[src/rtl/fifo_pkg.sv]
// Shared definitions for the parametrised FIFO family.
package fifo_pkg;

    localparam int unsigned FIFO_MODE_STD  = 0;
    localparam int unsigned FIFO_MODE_FWFT = 1;

    // Width needed to hold an occupancy value 0..depth.
    function automatic int unsigned cnt_width(input int unsigned depth);
        return $clog2(depth + 1);
    endfunction

endpackage

[src/rtl/fifo_mem.sv]
// DEPTH x DATA_WIDTH storage: synchronous write, asynchronous read, no reset.
module fifo_mem #(
    parameter int unsigned DATA_WIDTH = 8,
    parameter int unsigned DEPTH      = 8,
    parameter int unsigned AW         = $clog2(DEPTH)
) (
    input  logic                  clk,
    input  logic                  wr_en_i,
    input  logic [AW-1:0]         w_idx_i,
    input  logic [DATA_WIDTH-1:0] wdata_i,
    input  logic [AW-1:0]         r_idx_i,
    output logic [DATA_WIDTH-1:0] rdata_o
);

    logic [DATA_WIDTH-1:0] mem_q [DEPTH];

    // Write port; contents deliberately left unreset.
    always_ff @(posedge clk) begin
        if (wr_en_i) begin
            mem_q[w_idx_i] <= wdata_i;
        end
    end

    assign rdata_o = mem_q[r_idx_i];

endmodule

[src/rtl/fifo_param.sv]
// Parametrised synchronous FIFO: arbitrary depth, STD/FWFT read, level flags,
// synchronous flush and overflow/underflow pulses.
module fifo_param
    import fifo_pkg::*;
#(
    parameter int unsigned DATA_WIDTH = 8,
    parameter int unsigned DEPTH      = 8,
    parameter int unsigned FWFT       = 0,
    parameter int unsigned AF_LEVEL   = DEPTH - 1,
    parameter int unsigned AE_LEVEL   = 1,
    localparam int unsigned CW        = cnt_width(DEPTH)
) (
    input  logic                  clk,
    input  logic                  rst,
    input  logic                  flush,
    input  logic                  wr_en,
    input  logic [DATA_WIDTH-1:0] data_in,
    input  logic                  rd_en,
    output logic [DATA_WIDTH-1:0] data_out,
    output logic                  rd_valid,
    output logic                  full,
    output logic                  empty,
    output logic                  almost_full,
    output logic                  almost_empty,
    output logic [CW-1:0]         count,
    output logic                  overflow,
    output logic                  underflow
);

    localparam int unsigned AW = $clog2(DEPTH);

    // Reject illegal threshold settings at elaboration.
    if ((AF_LEVEL < 1) || (AF_LEVEL > DEPTH)) begin : g_bad_af
        $error("fifo_param: AF_LEVEL %0d outside 1..%0d", AF_LEVEL, DEPTH);
    end
    if (AE_LEVEL > DEPTH - 1) begin : g_bad_ae
        $error("fifo_param: AE_LEVEL %0d outside 0..%0d", AE_LEVEL, DEPTH - 1);
    end

    logic [AW-1:0]         w_idx_q, w_idx_d;
    logic [AW-1:0]         r_idx_q, r_idx_d;
    logic [CW-1:0]         count_q, count_d;
    logic                  overflow_q, overflow_d;
    logic                  underflow_q, underflow_d;
    logic                  rd_acc_c, wr_acc_c;
    logic [DATA_WIDTH-1:0] mem_rdata;

    fifo_mem #(
        .DATA_WIDTH (DATA_WIDTH),
        .DEPTH      (DEPTH),
        .AW         (AW)
    ) u_mem (
        .clk     (clk),
        .wr_en_i (wr_acc_c),
        .w_idx_i (w_idx_q),
        .wdata_i (data_in),
        .r_idx_i (r_idx_q),
        .rdata_o (mem_rdata)
    );

    // Acceptance, index/count update and error detection; flush overrides all.
    always_comb begin
        rd_acc_c    = rd_en && (count_q != '0) && !flush;
        wr_acc_c    = wr_en && ((count_q != CW'(DEPTH)) || rd_acc_c) && !flush;
        w_idx_d     = w_idx_q;
        r_idx_d     = r_idx_q;
        count_d     = count_q + CW'(wr_acc_c) - CW'(rd_acc_c);
        overflow_d  = wr_en && !wr_acc_c && !flush;
        underflow_d = rd_en && !rd_acc_c && !flush;
        if (wr_acc_c) begin
            w_idx_d = (w_idx_q == AW'(DEPTH - 1)) ? '0 : w_idx_q + AW'(1);
        end
        if (rd_acc_c) begin
            r_idx_d = (r_idx_q == AW'(DEPTH - 1)) ? '0 : r_idx_q + AW'(1);
        end
        if (flush) begin
            w_idx_d = '0;
            r_idx_d = '0;
            count_d = '0;
        end
    end

    // Control state registers.
    always_ff @(posedge clk or negedge rst) begin
        if (!rst) begin
            w_idx_q     <= '0;
            r_idx_q     <= '0;
            count_q     <= '0;
            overflow_q  <= 1'b0;
            underflow_q <= 1'b0;
        end else begin
            w_idx_q     <= w_idx_d;
            r_idx_q     <= r_idx_d;
            count_q     <= count_d;
            overflow_q  <= overflow_d;
            underflow_q <= underflow_d;
        end
    end

    assign count        = count_q;
    assign full         = (count_q == CW'(DEPTH));
    assign empty        = (count_q == '0);
    assign almost_full  = (count_q >= CW'(AF_LEVEL));
    assign almost_empty = (count_q <= CW'(AE_LEVEL));
    assign overflow     = overflow_q;
    assign underflow    = underflow_q;

    if (FWFT == FIFO_MODE_FWFT) begin : g_fwft
        // Head word is presented directly whenever the FIFO holds data.
        assign data_out = (count_q != '0) ? mem_rdata : '0;
        assign rd_valid = (count_q != '0);
    end else begin : g_std
        logic [DATA_WIDTH-1:0] data_q, data_d;
        logic                  rd_valid_q, rd_valid_d;

        // Registered read: capture the head word on each accepted pop.
        always_comb begin
            data_d     = data_q;
            rd_valid_d = rd_acc_c;
            if (flush) begin
                data_d = '0;
            end else if (rd_acc_c) begin
                data_d = mem_rdata;
            end
        end

        // Read output registers.
        always_ff @(posedge clk or negedge rst) begin
            if (!rst) begin
                data_q     <= '0;
                rd_valid_q <= 1'b0;
            end else begin
                data_q     <= data_d;
                rd_valid_q <= rd_valid_d;
            end
        end

        assign data_out = data_q;
        assign rd_valid = rd_valid_q;
    end

endmodule

[config.mk]
export PLATFORM = ihp-sg13g2
export DESIGN_NAME = fifo_param
export DESIGN_NICKNAME = d
export VERILOG_FILES = /design/src/rtl/fifo_pkg.sv /design/src/rtl/fifo_mem.sv /design/src/rtl/fifo_param.sv
export SDC_FILE = /design/constraint.sdc
export NUM_CORES = 1
export LEC_CHECK = 0
export BUFFER_PORTS_ARGS = -buffer_cell sg13g2_buf_2
export CAP_MARGIN = 20
export CORE_ASPECT_RATIO = 1.4
export CORE_MARGIN = 17
export CORE_UTILIZATION = 55
export CTS_CLUSTER_DIAMETER = 150
export CTS_CLUSTER_SIZE = 7
export DETAILED_ROUTE_END_ITERATION = 8
export GPL_TIMING_DRIVEN = 0
export PLACE_DENSITY = 0.82
export SYNTH_ARGS = -nofsm -noshare
export SYNTH_HDL_FRONTEND = slang
export SYNTH_SLANG_ARGS = --single-unit
[constraint.sdc]
create_clock -name clk -period 2.2 [get_ports clk]
set_input_delay 0.11 -clock clk [delete_from_list [all_inputs] [get_ports clk]]
set_output_delay 0.11 -clock clk [all_outputs]
set_load 0.05 [all_outputs]
[ihp-sg13g2_excerpts/config.mk]
# Excerpt of ihp-sg13g2/config.mk
# A value set with ?= is a default, which the design's own settings replace.
export DONT_USE_CELLS += \
sg13g2_lgcp_1 \
sg13g2_sighold \
sg13g2_slgcp_1 \
sg13g2_dfrbp_2
export CORE_MARGIN ?= 17.5
export PLACE_DENSITY ?= 0.65
export MIN_ROUTING_LAYER    ?= Metal2
export MAX_ROUTING_LAYER    ?= Metal5
[ihp-sg13g2_excerpts/tech.lef]
# Excerpt of ihp-sg13g2/lef/sg13g2_tech.lef
LAYER Metal2
  TYPE ROUTING ;
  DIRECTION VERTICAL ;
  PITCH 0.48 ;
  WIDTH 0.20 ;
END Metal2
LAYER Metal3
  TYPE ROUTING ;
  DIRECTION HORIZONTAL ;
  PITCH 0.42 ;
  WIDTH 0.20 ;
END Metal3
LAYER Metal4
  TYPE ROUTING ;
  DIRECTION VERTICAL ;
  PITCH 0.48 ;
  WIDTH 0.20 ;
END Metal4
LAYER Metal5
  TYPE ROUTING ;
  DIRECTION HORIZONTAL ;
  PITCH 0.42 ;
  WIDTH 0.20 ;
END Metal5
# Excerpt of ihp-sg13g2/lef/sg13g2_stdcell.lef
SITE CoreSite
  CLASS CORE ;
  SIZE 0.48 BY 3.78 ;
END CoreSite
[ihp-sg13g2_excerpts/setRC.tcl]
# Excerpt of ihp-sg13g2/setRC.tcl
# kohm/um and pF/um, for estimates until the routed wires are extracted.
set_layer_rc -layer Metal2 -resistance 2.53519E-03 -capacitance 1.69121E-04
set_layer_rc -layer Metal3 -resistance 1.54329E-03 -capacitance 1.82832E-04
set_layer_rc -layer Metal4 -resistance 6.31424E-04 -capacitance 1.66454E-04
set_layer_rc -layer Metal5 -resistance 6.84051E-04 -capacitance 8.57431E-05
set_wire_rc -signal -resistance 2.07259E-03 -capacitance 1.73072E-04
set_wire_rc -clock -resistance 2.48603E-03 -capacitance 1.44812E-04
[ihp-sg13g2_excerpts/cells.lib]
/* Excerpt of the cell library that the flow read, with its values unchanged. Cells: for some kinds
   of gate, the type with the most instances after synthesis of run 1. It also covers part of the
   worst setup path after synthesis of run 1. Some of that path's arcs have their delay table, with
   only the index points near the path's slews and loads. Of an arc's conditions, only those that
   set its delay on the path are kept. Other cells, attributes and tables are omitted. */
/* ihp-sg13g2/lib/sg13g2_stdcell_typ_1p20V_25C.lib */
library (sg13g2_stdcell_typ_1p20V_25C) {
  delay_model : table_lookup;
  capacitive_load_unit (1,pf);
  leakage_power_unit : "1pW";
  time_unit : "1ns";
  voltage_unit : "1V";
  input_threshold_pct_fall : 50;
  input_threshold_pct_rise : 50;
  nom_temperature : 25;
  nom_voltage : 1.2;
  output_threshold_pct_fall : 50;
  output_threshold_pct_rise : 50;
  slew_lower_threshold_pct_fall : 20;
  slew_lower_threshold_pct_rise : 20;
  slew_upper_threshold_pct_fall : 80;
  slew_upper_threshold_pct_rise : 80;
  operating_conditions (sg13g2_stdcell_typ_1p20V_25C) {
    process : 1;
    temperature : 25;
    voltage : 1.2;
  }
  lu_table_template (TIMING_DELAY_7x7ds1) {
    variable_1 : input_net_transition;
    variable_2 : total_output_net_capacitance;
  }
  cell (sg13g2_a21oi_1) {
    area : 9.072;
    cell_leakage_power : 114.477;
    pin (Y) {
      direction : "output";
      function : "!((A1*A2)+B1)";
    }
    pin (A1) {
      direction : "input";
      capacitance : 0.00301392;
    }
    pin (A2) {
      direction : "input";
      capacitance : 0.00304949;
    }
    pin (B1) {
      direction : "input";
      capacitance : 0.00287829;
    }
  }
  cell (sg13g2_and3_2) {
    area : 12.7008;
    pin (X) {
      direction : "output";
      function : "(A*B*C)";
      timing () {
        related_pin : "C";
        timing_sense : positive_unate;
        timing_type : combinational;
        cell_fall (TIMING_DELAY_7x7ds1) {
          index_1 ("0.0186, 0.0966");
          index_2 ("0.001, 0.0468");
          values ( \
            "0.0819688, 0.148998", \
            "0.122864, 0.19063" \
          );
        }
      }
    }
    pin (A) {
      direction : "input";
      capacitance : 0.00255446;
    }
    pin (B) {
      direction : "input";
      capacitance : 0.00252396;
    }
    pin (C) {
      direction : "input";
      capacitance : 0.00252784;
    }
  }
  cell (sg13g2_buf_8) {
    area : 23.5872;
    pin (X) {
      direction : "output";
      function : "A";
      timing () {
        related_pin : "A";
        timing_sense : positive_unate;
        timing_type : combinational;
        cell_rise (TIMING_DELAY_7x7ds1) {
          index_1 ("0.174, 0.3294");
          index_2 ("0.001, 0.1872");
          values ( \
            "0.118276, 0.194256", \
            "0.153844, 0.234287" \
          );
        }
      }
    }
    pin (A) {
      direction : "input";
      capacitance : 0.00856578;
    }
  }
  cell (sg13g2_dfrbpq_1) {
    area : 48.9888;
    cell_leakage_power : 510.516;
    pin (Q) {
      direction : "output";
      function : "IQ";
      timing () {
        related_pin : "CLK";
        timing_sense : non_unate;
        timing_type : rising_edge;
        cell_rise (TIMING_DELAY_7x7ds1) {
          index_1 ("0.0186, 0.0966, 0.174");
          index_2 ("0.0234, 0.039, 0.0648");
          values ( \
            "0.221556, 0.264872, 0.336742", \
            "0.259702, 0.303134, 0.374646", \
            "0.28525, 0.328671, 0.400172" \
          );
        }
      }
    }
    pin (CLK) {
      direction : "input";
      capacitance : 0.00276968;
    }
    pin (D) {
      direction : "input";
      capacitance : 0.00141962;
    }
    pin (RESET_B) {
      direction : "input";
      capacitance : 0.00508666;
    }
    ff (IQ,IQN) {
      clear : "RESET_B'";
      clocked_on : "CLK";
      next_state : "D";
    }
  }
  cell (sg13g2_mux2_1) {
    area : 18.144;
    cell_leakage_power : 246.339;
    pin (X) {
      direction : "output";
      function : "(!S*A0)+(S*A1)";
      timing () {
        related_pin : "S";
        timing_sense : negative_unate;
        timing_type : combinational;
        when : "(A0 * !A1)";
        cell_fall (TIMING_DELAY_7x7ds1) {
          index_1 ("0.174, 0.3294");
          index_2 ("0.001, 0.0234");
          values ( \
            "0.193266, 0.259153", \
            "0.223782, 0.289763" \
          );
        }
      }
    }
    pin (A0) {
      direction : "input";
      capacitance : 0.00278055;
    }
    pin (A1) {
      direction : "input";
      capacitance : 0.00288461;
    }
    pin (S) {
      direction : "input";
      capacitance : 0.00505031;
    }
  }
  cell (sg13g2_nor3_2) {
    area : 16.3296;
    pin (Y) {
      direction : "output";
      function : "!(A+B+C)";
      timing () {
        related_pin : "A";
        timing_sense : negative_unate;
        timing_type : combinational;
        cell_fall (TIMING_DELAY_7x7ds1) {
          index_1 ("0.0186, 0.0966, 0.174");
          index_2 ("0.001, 0.0468");
          values ( \
            "0.0262725, 0.0810748", \
            "0.0566135, 0.128272", \
            "0.0743555, 0.164919" \
          );
        }
      }
    }
    pin (A) {
      direction : "input";
      capacitance : 0.00575969;
    }
    pin (B) {
      direction : "input";
      capacitance : 0.0057518;
    }
    pin (C) {
      direction : "input";
      capacitance : 0.00557185;
    }
  }
  cell (sg13g2_o21ai_1) {
    area : 9.072;
    cell_leakage_power : 126.64;
    pin (Y) {
      direction : "output";
      function : "!((A1+A2)*B1)";
    }
    pin (A1) {
      direction : "input";
      capacitance : 0.00337155;
    }
    pin (A2) {
      direction : "input";
      capacitance : 0.0033406;
    }
    pin (B1) {
      direction : "input";
      capacitance : 0.00320963;
    }
  }
}
# Yosys cells after proc, flatten, opt, wreduce, memory -nomap -nowiden
# Memory sizes are Yosys's and may differ from the RTL's.
# Cells that the tools add are included.
totals:
  memories: 1
  mem_bits_ro: 0
  output_inout_bits: 19
  mem_bits_rw: 64
  latch_bits: 0
  elab_cells: 45
  reg_bits: 21
  in_bits: 13
op_classes:
  div_mod_pow: 0
  n_bitwise: 0
  reduce_logical: 16
  magnitude_cmp: 2
  eq_ne: 4
  n_mul: 0
  shift: 0
  addsub: 4
  n_mux: 11
mem_list:
  columns: ["name", "words", "word_bits", "read_ports", "rd_clocked_by_memory_dff", "write_ports", "line", "rtl"]
  rows:
  - ["u_mem.mem_q", 8, 8, 1, 0, 1, "fifo_mem.sv:15", "logic [DATA_WIDTH-1:0] mem_q [DEPTH];"]
op_table:
  columns: ["op", "n"]
  rows:
  - ["3-bit two-way mux", 6]
  - ["8-bit two-way mux", 2]
  - ["1-bit logical AND", 8]
  - ["3-bit by 1-bit adder with 3-bit output (second input constant)", 2]
  - ["3-bit == test (second input constant)", 2]
  - ["4-bit by 1-bit adder with 4-bit output", 1]
  - ["4-bit == test (second input constant)", 1]
  - ["4-bit by 3-bit >= comparator with 1-bit output (second input constant)", 1]
  - ["4-bit by 1-bit <= comparator with 1-bit output (second input constant)", 1]
  - ["4-bit logical NOT", 1]
  - ["4-bit two-way mux", 1]
  - ["4-bit != test (second input constant)", 1]
  - ["2-bit nonzero test", 2]
  - ["4-bit nonzero test", 1]
  - ["4-bit by 1-bit subtractor with 4-bit output", 1]
  - ["1-bit logical NOT", 3]
  - ["1-bit two-way mux", 2]
  - ["1-bit logical OR", 1]

# Depth between registers and ports, before layout
# Gate-level depths: netlist of run 1.
depth:
  word_depth: 9
  depth_mapped: 8
  ltp_nobuf: 4

# Hierarchy
# A second synthesis of run 1 with hierarchy kept.
hier_totals:
  hier_cells: 283
  area_unflattened_um2: 7206.8
modules_own_cells:
  columns: ["mod", "seq_area_each_um2", "instances", "area_per_inst_um2", "cells_each"]
  rows:
  - ["fifo_mem", 3135.3, 1, 5370.6, 175]
  - ["fifo_param", 1028.8, 1, 1836.2, 108]

# Least setup slack after synthesis of run 1
# No wires, ideal clock.
synth_path:
  kind: "register -> register"
  start: "reg count_q[2], in the netlist count[2]"
  end: "mem u_mem.mem_q[3][0]"
  setup_time_ns: 0.122
  path_buffers: 1
  path_slack_ns: 0.959
  required_ns: 2.078
  path_stages_with_launch: 6
  synth_period_minus_slack_ns: 1.241
  arrival_time_ns: 1.119
  cell_sequence: "dfrbpq_1 buf_8 nor3_2 and3_2 nor3_2 mux2_1"
synth_between:
  elab_chain_len: 8
  elab_cells_between_ends: 9
  cone_classes: "eq/ne: 1; mux: 2; reduce/logical: 6"
synth_rtl:
  columns: ["element", "line", "rtl"]
  rows:
  - ["start, declared", "fifo_param.sv:42", "logic [CW-1:0] count_q, count_d;"]
  - ["start signal, assigned", "fifo_param.sv:94", "count_q <= count_d;"]
  - ["4-bit nonzero test", "fifo_param.sv:63", "rd_acc_c = rd_en && (count_q != '0) && !flush;"]
  - ["1-bit logical AND (2 in series)", "fifo_param.sv:63", null]
  - ["1-bit logical OR *", "fifo_param.sv:64", "wr_acc_c = wr_en && ((count_q != CW'(DEPTH)) || rd_acc_c) && !flush;"]
  - ["1-bit logical AND * (2 in series)", "fifo_param.sv:64", null]
  - ["1-bit two-way mux *", "fifo_mem.sv:19", "if (wr_en_i) begin"]
  - ["1-bit two-way mux (implied by the code) *", "fifo_mem.sv:20", "mem_q[w_idx_i] <= wdata_i;"]
  - ["end, declared", "fifo_mem.sv:15", null]
# Every way passes the cells marked *; elsewhere a longest branch is shown, timed or not.

# Worst setup path in the final report of run 1
layout_path:
  start: "reg r_idx_q[0]"
  end: "reg g_std.data_q[3], in the netlist data_out[3]"
layout_between:
  elab_chain_len: 3
layout_rtl:
  columns: ["element", "line", "rtl"]
  rows:
  - ["start, declared", "fifo_param.sv:41", "logic [AW-1:0] r_idx_q, r_idx_d;"]
  - ["start signal, assigned", "fifo_param.sv:93", "r_idx_q <= r_idx_d;"]
  - ["memory read 8 x 8 bit", null, null]
  - ["8-bit two-way mux", "fifo_param.sv:122", "end else if (rd_acc_c) begin"]
  - ["8-bit two-way mux", "fifo_param.sv:120", "if (flush) begin"]
  - ["end signal, assigned", "fifo_param.sv:133", "data_q <= data_d;"]
  - ["end, declared", "fifo_param.sv:113", "logic [DATA_WIDTH-1:0] data_q, data_d;"]
# Every way passes these cells. The select of a mux whose other input is x is not followed.
# A chain may end at the register's enable or synchronous reset.

# Use of the excerpt's cells after synthesis of run 1
synth_cell_usage:
  columns: ["lib_cell", "n", "area_um2"]
  rows:
  - ["dfrbpq_1", 85, 4164.0]
  - ["mux2_1", 65, 1179.4]
  - ["a21oi_1", 21, 190.5]
  - ["o21ai_1", 11, 99.8]
  - ["buf_8", 5, 117.9]
  - ["nor3_2", 3, 49.0]
  - ["and3_2", 1, 12.7]
  - ["types not in the excerpt (28)", 103, 1516.8]
  - ["all cells", 294, 7330.1]

# Slew, load and delay along the worst setup path after synthesis of run 1
# No wires, ideal clock.
synth_launch:
  kind: "register -> register"
  launch_clk_at_ns: 0.0000
synth_path_arcs:
  columns: ["lib_cell", "arc", "edge_in_out", "input_transition_ns", "load_cap_pF", "arc_delay_ns", "t_out_ns"]
  rows:
  - ["dfrbpq_1", "CLK->Q", "rise->rise", 0.0000, 0.0587, 0.3107, 0.3107]
  - ["buf_8", "A->X", "rise->rise", 0.2446, 0.0288, 0.1461, 0.4568]
  - ["nor3_2", "A->Y", "rise->fall", 0.0380, 0.0078, 0.0426, 0.4994]
  - ["and3_2", "C->X", "fall->fall", 0.0736, 0.0179, 0.1358, 0.6352]
  - ["nor3_2", "B->Y", "fall->rise", 0.0449, 0.0435, 0.2642, 0.8994]
  - ["mux2_1", "S->X", "rise->fall", 0.3020, 0.0014, 0.2197, 1.1190]
synth_capture:
  arrival_time_ns: 1.1190
  required_ns: 2.0784
  path_slack_ns: 0.9593

==> results of run 1 <==
-- final timing paths --
path | start | endpoint
setup / recovery | r_idx_q[0]$_DFFE_PN0P_ | data_out[3]$_DFFE_PN0P_
hold / removal | data_in[2] | u_mem.mem_q[3][2]$_DFFE_PP_
setup reg to reg | r_idx_q[0]$_DFFE_PN0P_ | data_out[3]$_DFFE_PN0P_
hold reg to reg | u_mem.mem_q[6][3]$_DFFE_PP_ | u_mem.mem_q[6][3]$_DFFE_PP_
max in group asynchronous | rst | r_idx_q[1]$_DFFE_PN0P_
min in group asynchronous | rst | count[3]$_DFF_PN0_
-- layer usage --
layer,track usage,part of all wire
Metal2,0.222,0.57
Metal3,0.111,0.40
Metal4,0.000426,0.037
Metal5,0,0
-- cells in the mapped netlist --
master	number	area, um2
dfrbpq_1	85	4160
mux2_1	65	1180
a21oi_1	21	191
mux4_1	16	610
o21ai_1	11	99.8
nor2_1	10	72.6
nor2b_1	10	90.7
buf_4	9	131
inv_1	7	38.1
nand4_1	7	76.2
and2_1	5	45.4
buf_8	5	118
nand3_1	5	45.4
and4_1	3	43.5
buf_1	3	21.8
nand2_1	3	21.8
nand2b_1	3	27.2
nor3_2	3	49.0
buf_2	2	18.1
nand3b_1	2	25.4
nor3_1	2	18.1
nor4_1	2	21.8
xnor2_1	2	29.0
xor2_1	2	29.0
a21o_1	1	12.7
a221oi_1	1	14.5
a22oi_1	1	10.8
and3_1	1	12.7
and3_2	1	12.7
buf_16	1	45.4
nor2b_2	1	12.7
or2_1	1	9.07
or3_1	1	12.7
or4_1	1	14.5
tiehi	1	7.26
-- flip-flops by register name, indices dropped and copies added (netlist names) --
register	count
u_mem.mem_q	64
data_out	8
count	4
r_idx_q	3
w_idx_q	3
overflow	1
rd_valid	1
underflow	1
-- stage by stage --
step	std cells	power, W	util	hold WS [ns]	cell area (um2)
after floorplan	357	0.00267	-	0.207	7790
after global placement	388	0.00276	0.629	0.308	8070
after detailed placement	407	0.00278	0.640	0.310	8210
after CTS	435	0.00373	0.675	0.0124	8660
after global routing	437	0.00384	0.678	0.000474	8690
final	437	0.00372	0.678	0.0250	8690
-- kinds of logic (layout without fill, tap and decap cells) --
group	after synthesis	after routing	share of synthesized area
buffers and inverters	27	107	0.0507
other	1	64	0.000990
AND/OR/NAND/NOR	61	61	0.0834
multiplexers	81	81	0.244
XOR/XNOR	4	4	0.00792
flip-flops	85	85	0.568
AO/OA/AOI/OAI	35	35	0.0448
-- worst max-delay path, cell delays in order (launching register included) --
cell and delay (ns):
dfrbpq_1 0.19, buf_8 0.09, buf_1 0.34, buf_4 0.23, buf_1 0.29, mux4_1 0.31, a21oi_1 0.11, a21oi_1 0.09
-- what timing repair did --
| action | CTS | global route |
|---|---|---|
| hold buffers | 0 | 2 |
| endpoints found under the hold margin | 0 | 4 |
| resized for setup | 0 | 0 |
| setup endpoints to repair | 0 | 0 |
| setup buffers | 0 | 0 |
-- where the power goes --
part | switching, W | internal (W)
Sequential | 0.0000559 | 0.00231
Combinational | 0.000176 | 0.000226
Clock | 0.000390 | 0.000563
Total | 0.000622 | 0.00309
-- cell type report --
class                      count  area, um2
buffer                        20        334
clock buffer                  17        392
clock inverter                11       59.9
fill                         561       4140
inverter                       7       38.1
multi-input combinational    181       2790
sequential                    85       4160
tie                           64        464
timing repair buffer          52        452
==> results.toml, run 1 <==
[route]
drt_iter0_drc = 185
routedWlPerCell_um = 27.8
routed-wl-metal4_um = 450
antenna_left = 0
detail_route.wirelength_um = 12100
drt-vias-per-instance = 6.04
detailedRoute.firstPassIterationCount = 4
routedLengthmetal2_um = 6870
drc = 0
detailroute.wirelength.metal3_um = 4810
vias = 2639

[timing]
final_hold_viol_count = 0
setup_viol_count_final = 0
grt_setup_unrepaired = "false"
worst_slew_pin_slew_ns = 0.508
fin_worst_skew_ns = 0.00491
fin_ws_ns = 0.423
pins_over_their_fanout_limit = 1
fin_tns_setup_ns = 0
layout_min_cycle_time_ns = 1.78
final_max_slew_viol_count = 0
slew-limit-headroom = 0.797
post-route-period-util = 0.808
timing.fmax_ghz = 0.563

[clock_network]
cts_max_level = 4
cts_max_path_buffers = 2
numClockSinks = 85
clockRootBuffer = "buf_4"
clk_transition_reported_paths_ns = 0.03
cts_tree = "done"
worstSkewPairLatency_ns = 0.33
tritoncts.num_buffers = 17

[global_routing]
maximum_number_of_pins_on_one_net_before_global_route_repair = 17
grt-ovfl-total = 0
grt_antenna_before_repair = 0
grt_first_pass_wirelength_um = 19500
global_route.usage.total = 0.0795
first_global_vias = 2821

[placed_design]
port_buffers = 31
dp.final_hpwl_um = 9030
pre_cts_setup_slack_ns = 0.444
gpl.final_weighted_congestion = 0.453

[synth]
postSynthRegisterBits = 85
seq_area_frac_synth = 0.568
syn_area_um2 = 7330
yosys_warnings = 1
synth.lib_cells_used.distinct = 35
avgSynthCellArea_um2 = 24.9
synth_cells = 294

[pwr]
irDropWorstVdd_v = 0.00262
pwr_density_cell_nw_per_um2 = 428
leakage_nw = 319

[run]
maxCapViolCount = 0

[critical_path]
timing.critical_path.from_type = "flop"
end_kind = "flop"
setup.worst_path.class = "flop to flop"
path_max_fanout = 8
worstRegToRegCells = 7
required_ns = 2.40
cp.arrival_ns = 1.98
r2r_slack_ns = 0.42

[die]
rows = 35
fp.coreArea_um2 = 12800
io-pin-count = 32
die_width_um = 132
tapcell.inserted = 0
floorplan.initialDensity = 0.571
die-height_um = 171
die_area_um2 = 22400

[status]
outcome = "complete, but fails checks"
failed_checks = "fanout limit"

[finish]
area_delta_synth_final_pct = 18.6
ant_diodes = 0
layout.nets = 441
layout.cells.most_common = "dfrbpq_1"
drive_above_1_share = 0.160
layout.cells.most_common_list = "dfrbpq_1, mux2_1, tiehi"

[min_path]
hold_path_depth = 2
holdCritPathClass = "input port to flop"
Note: power is estimated with default switching activity, not from simulation.
==> run 2: changes to the inputs <==
Clock period 2.2 ns to 1.7 ns, I/O delays scaled along.
==> run 2 against run 1 <==
Highest routed layer unchanged. First-iteration DRC count shrank 1.1%. Largest power group unchanged. Largest cell class unchanged. Non-clock buffer count is 6 higher. Register-to-register slack worse by 0.32 ns. The flow still finishes with violations (fanout limit). Sequential share of layout area down 0.55 points.
==> results.toml, run 2 (synthesized netlist as in run 1, its figures left out) <==
[global_routing]
grt_antenna_before_repair = 0
maximum_number_of_pins_on_one_net_before_global_route_repair = 17
grt-ovfl-total = 0
grt_first_pass_wirelength_um = 19600
first_global_vias = 2851
global_route.usage.total = 0.0801

[timing]
setup_viol_count_final = 0
layout_min_cycle_time_ns = 1.60
final_max_slew_viol_count = 0
fin_worst_skew_ns = 0.00453
final_hold_viol_count = 0
slew-limit-headroom = 0.802
whs_ns = 0.00510
timing.fmax_ghz = 0.625
pins_over_their_fanout_limit = 1
post-route-period-util = 0.942
worst_slew_pin_slew_ns = 0.495
grt_setup_unrepaired = "false"

[route]
drt_iter0_drc = 183
drc = 0
vias = 2686
detail_route.wirelength_um = 12200
detailedRoute.firstPassIterationCount = 4
antenna_left = 0
routedWlPerCell_um = 27.6
drt-vias-per-instance = 6.06

[die]
floorplan.initialDensity = 0.571
io-pin-count = 32
die_area_um2 = 22400
die-height_um = 171
rows = 35
fp.coreArea_um2 = 12800
die_width_um = 132
tapcell.inserted = 0

[clock_network]
clockRootBuffer = "buf_4"
tritoncts.num_buffers = 17
numClockSinks = 85
clk_transition_reported_paths_ns = 0.03
cts_max_level = 4
cts_post_setup_buffers_inserted = 0
cts_max_path_buffers = 2
cts_tree = "done"
worstSkewPairLatency_ns = 0.33

[finish]
max_flop_register = "u_mem.mem_q"
drive_above_1_share = 0.163
final_non_filler_cells = 443
layout.nets = 447
area_delta_synth_final_pct = 20.0
ant_diodes = 0
layout.cells.most_common_list = "dfrbpq_1, mux2_1, tiehi"
layout.cells.most_common = "dfrbpq_1"
largest_register_ff_count = 64
layout.core_utilization = 0.685
design_area_final_um2 = 8790

[min_path]
holdCritPathClass = "input port to flop"

[critical_path]
required_ns = 1.91
timing.critical_path.from_type = "flop"
setup.worst_path.class = "flop to flop"
r2r_slack_ns = 0.1
end_kind = "flop"
path_max_fanout = 8
cp.arrival_ns = 1.81

[placed_design]
port_buffers = 31
gpl.final_weighted_congestion = 0.453
placed_area_um2 = 8210
post-place-cells = 407
dp.final_hpwl_um = 9030

[status]
failed_checks = "fanout limit"
outcome = "complete, but fails checks"

[run]
maxCapViolCount = 0

[pwr]
leakage_nw = 316
irDropWorstVdd_v = 0.00339
pwr_density_cell_nw_per_um2 = 549
-- run 2: changes by cell type in the layout (fill, tap and decap cells not counted), sizes merged --
cell / previous run / this run
dlygate4sd3: 2 / 8
-- run 2: final cells by class --
cell class,count,area (um2)
flip-flops and latches,85,4160
clock inverters,11,59.9
multi-input cells,181,2790
inverters,7,38.1
tie cells,64,464
fillers,551,4040
repair buffers,58,553
clock buffers,17,392
plain buffers,20,334
-- run 2: timing repair --
item | 4_1_cts | 5_1_grt
endpoints found under the setup margin | 5 | 2
gates cloned | 0 | 0
gates resized for setup | 1 | 1
hold endpoints to repair | 38 | 2
hold buffers | 7 | 1
-- run 2: routing by layer --
metal | part of all wire | vias to the layer above | track usage | wire length, um
Metal1 | - | 1383 | - | -
Metal2 | 0.57 | 1238 | 0.224 | 6990
Metal3 | 0.40 | 65 | 0.112 | 4840
Metal4 | 0.031 | 0 | 0.000426 | 373
Metal5 | 0 | - | 0 | 0
-- run 2: power breakdown --
| part | internal [W] | switching [W] |
|---|---|---|
| clock | 0.000729 | 0.000509 |
| combinational | 0.000300 | 0.000230 |
| sequential | 0.00298 | 0.0000719 |
| total | 0.00401 | 0.000811 |
-- run 2: final timing paths --
kind / startpoint / to / cells past startpoint
worst min-delay path: flush / r_idx_q[0]$_DFFE_PN0P_ / 3
worst max register to register: count[2]$_DFF_PN0_ / data_out[6]$_DFFE_PN0P_ / 11
worst min register to register: u_mem.mem_q[0][5]$_DFFE_PP_ / u_mem.mem_q[0][5]$_DFFE_PP_ / 1
min in group asynchronous: rst / count[3]$_DFF_PN0_ / 2
max in group asynchronous: rst / r_idx_q[1]$_DFFE_PN0P_ / 4
worst max-delay path: count[2]$_DFF_PN0_ / data_out[6]$_DFFE_PN0P_ / 11
-- run 2: through the flow --
stage	worst slack, ns	setup TNS [ns]	power [W]
after floorplan	0.459	0	0.00346
after global placement	0.378	0	0.00357
after detailed placement	-0.0556	-0.183	0.00360
after CTS	0.0283	0	0.00484
after global routing	0.00273	0	0.00498
final	0.0994	0	0.00482
-- run 2: worst max-delay path: stages, from the launching register on --
cell      delay, ns
dfrbpq_1       0.20
buf_8          0.08
buf_1          0.14
or4_1          0.23
buf_4          0.10
and2_1         0.10
buf_8          0.08
buf_2          0.13
buf_16         0.10
buf_1          0.14
o21ai_1        0.15
a21oi_1        0.05
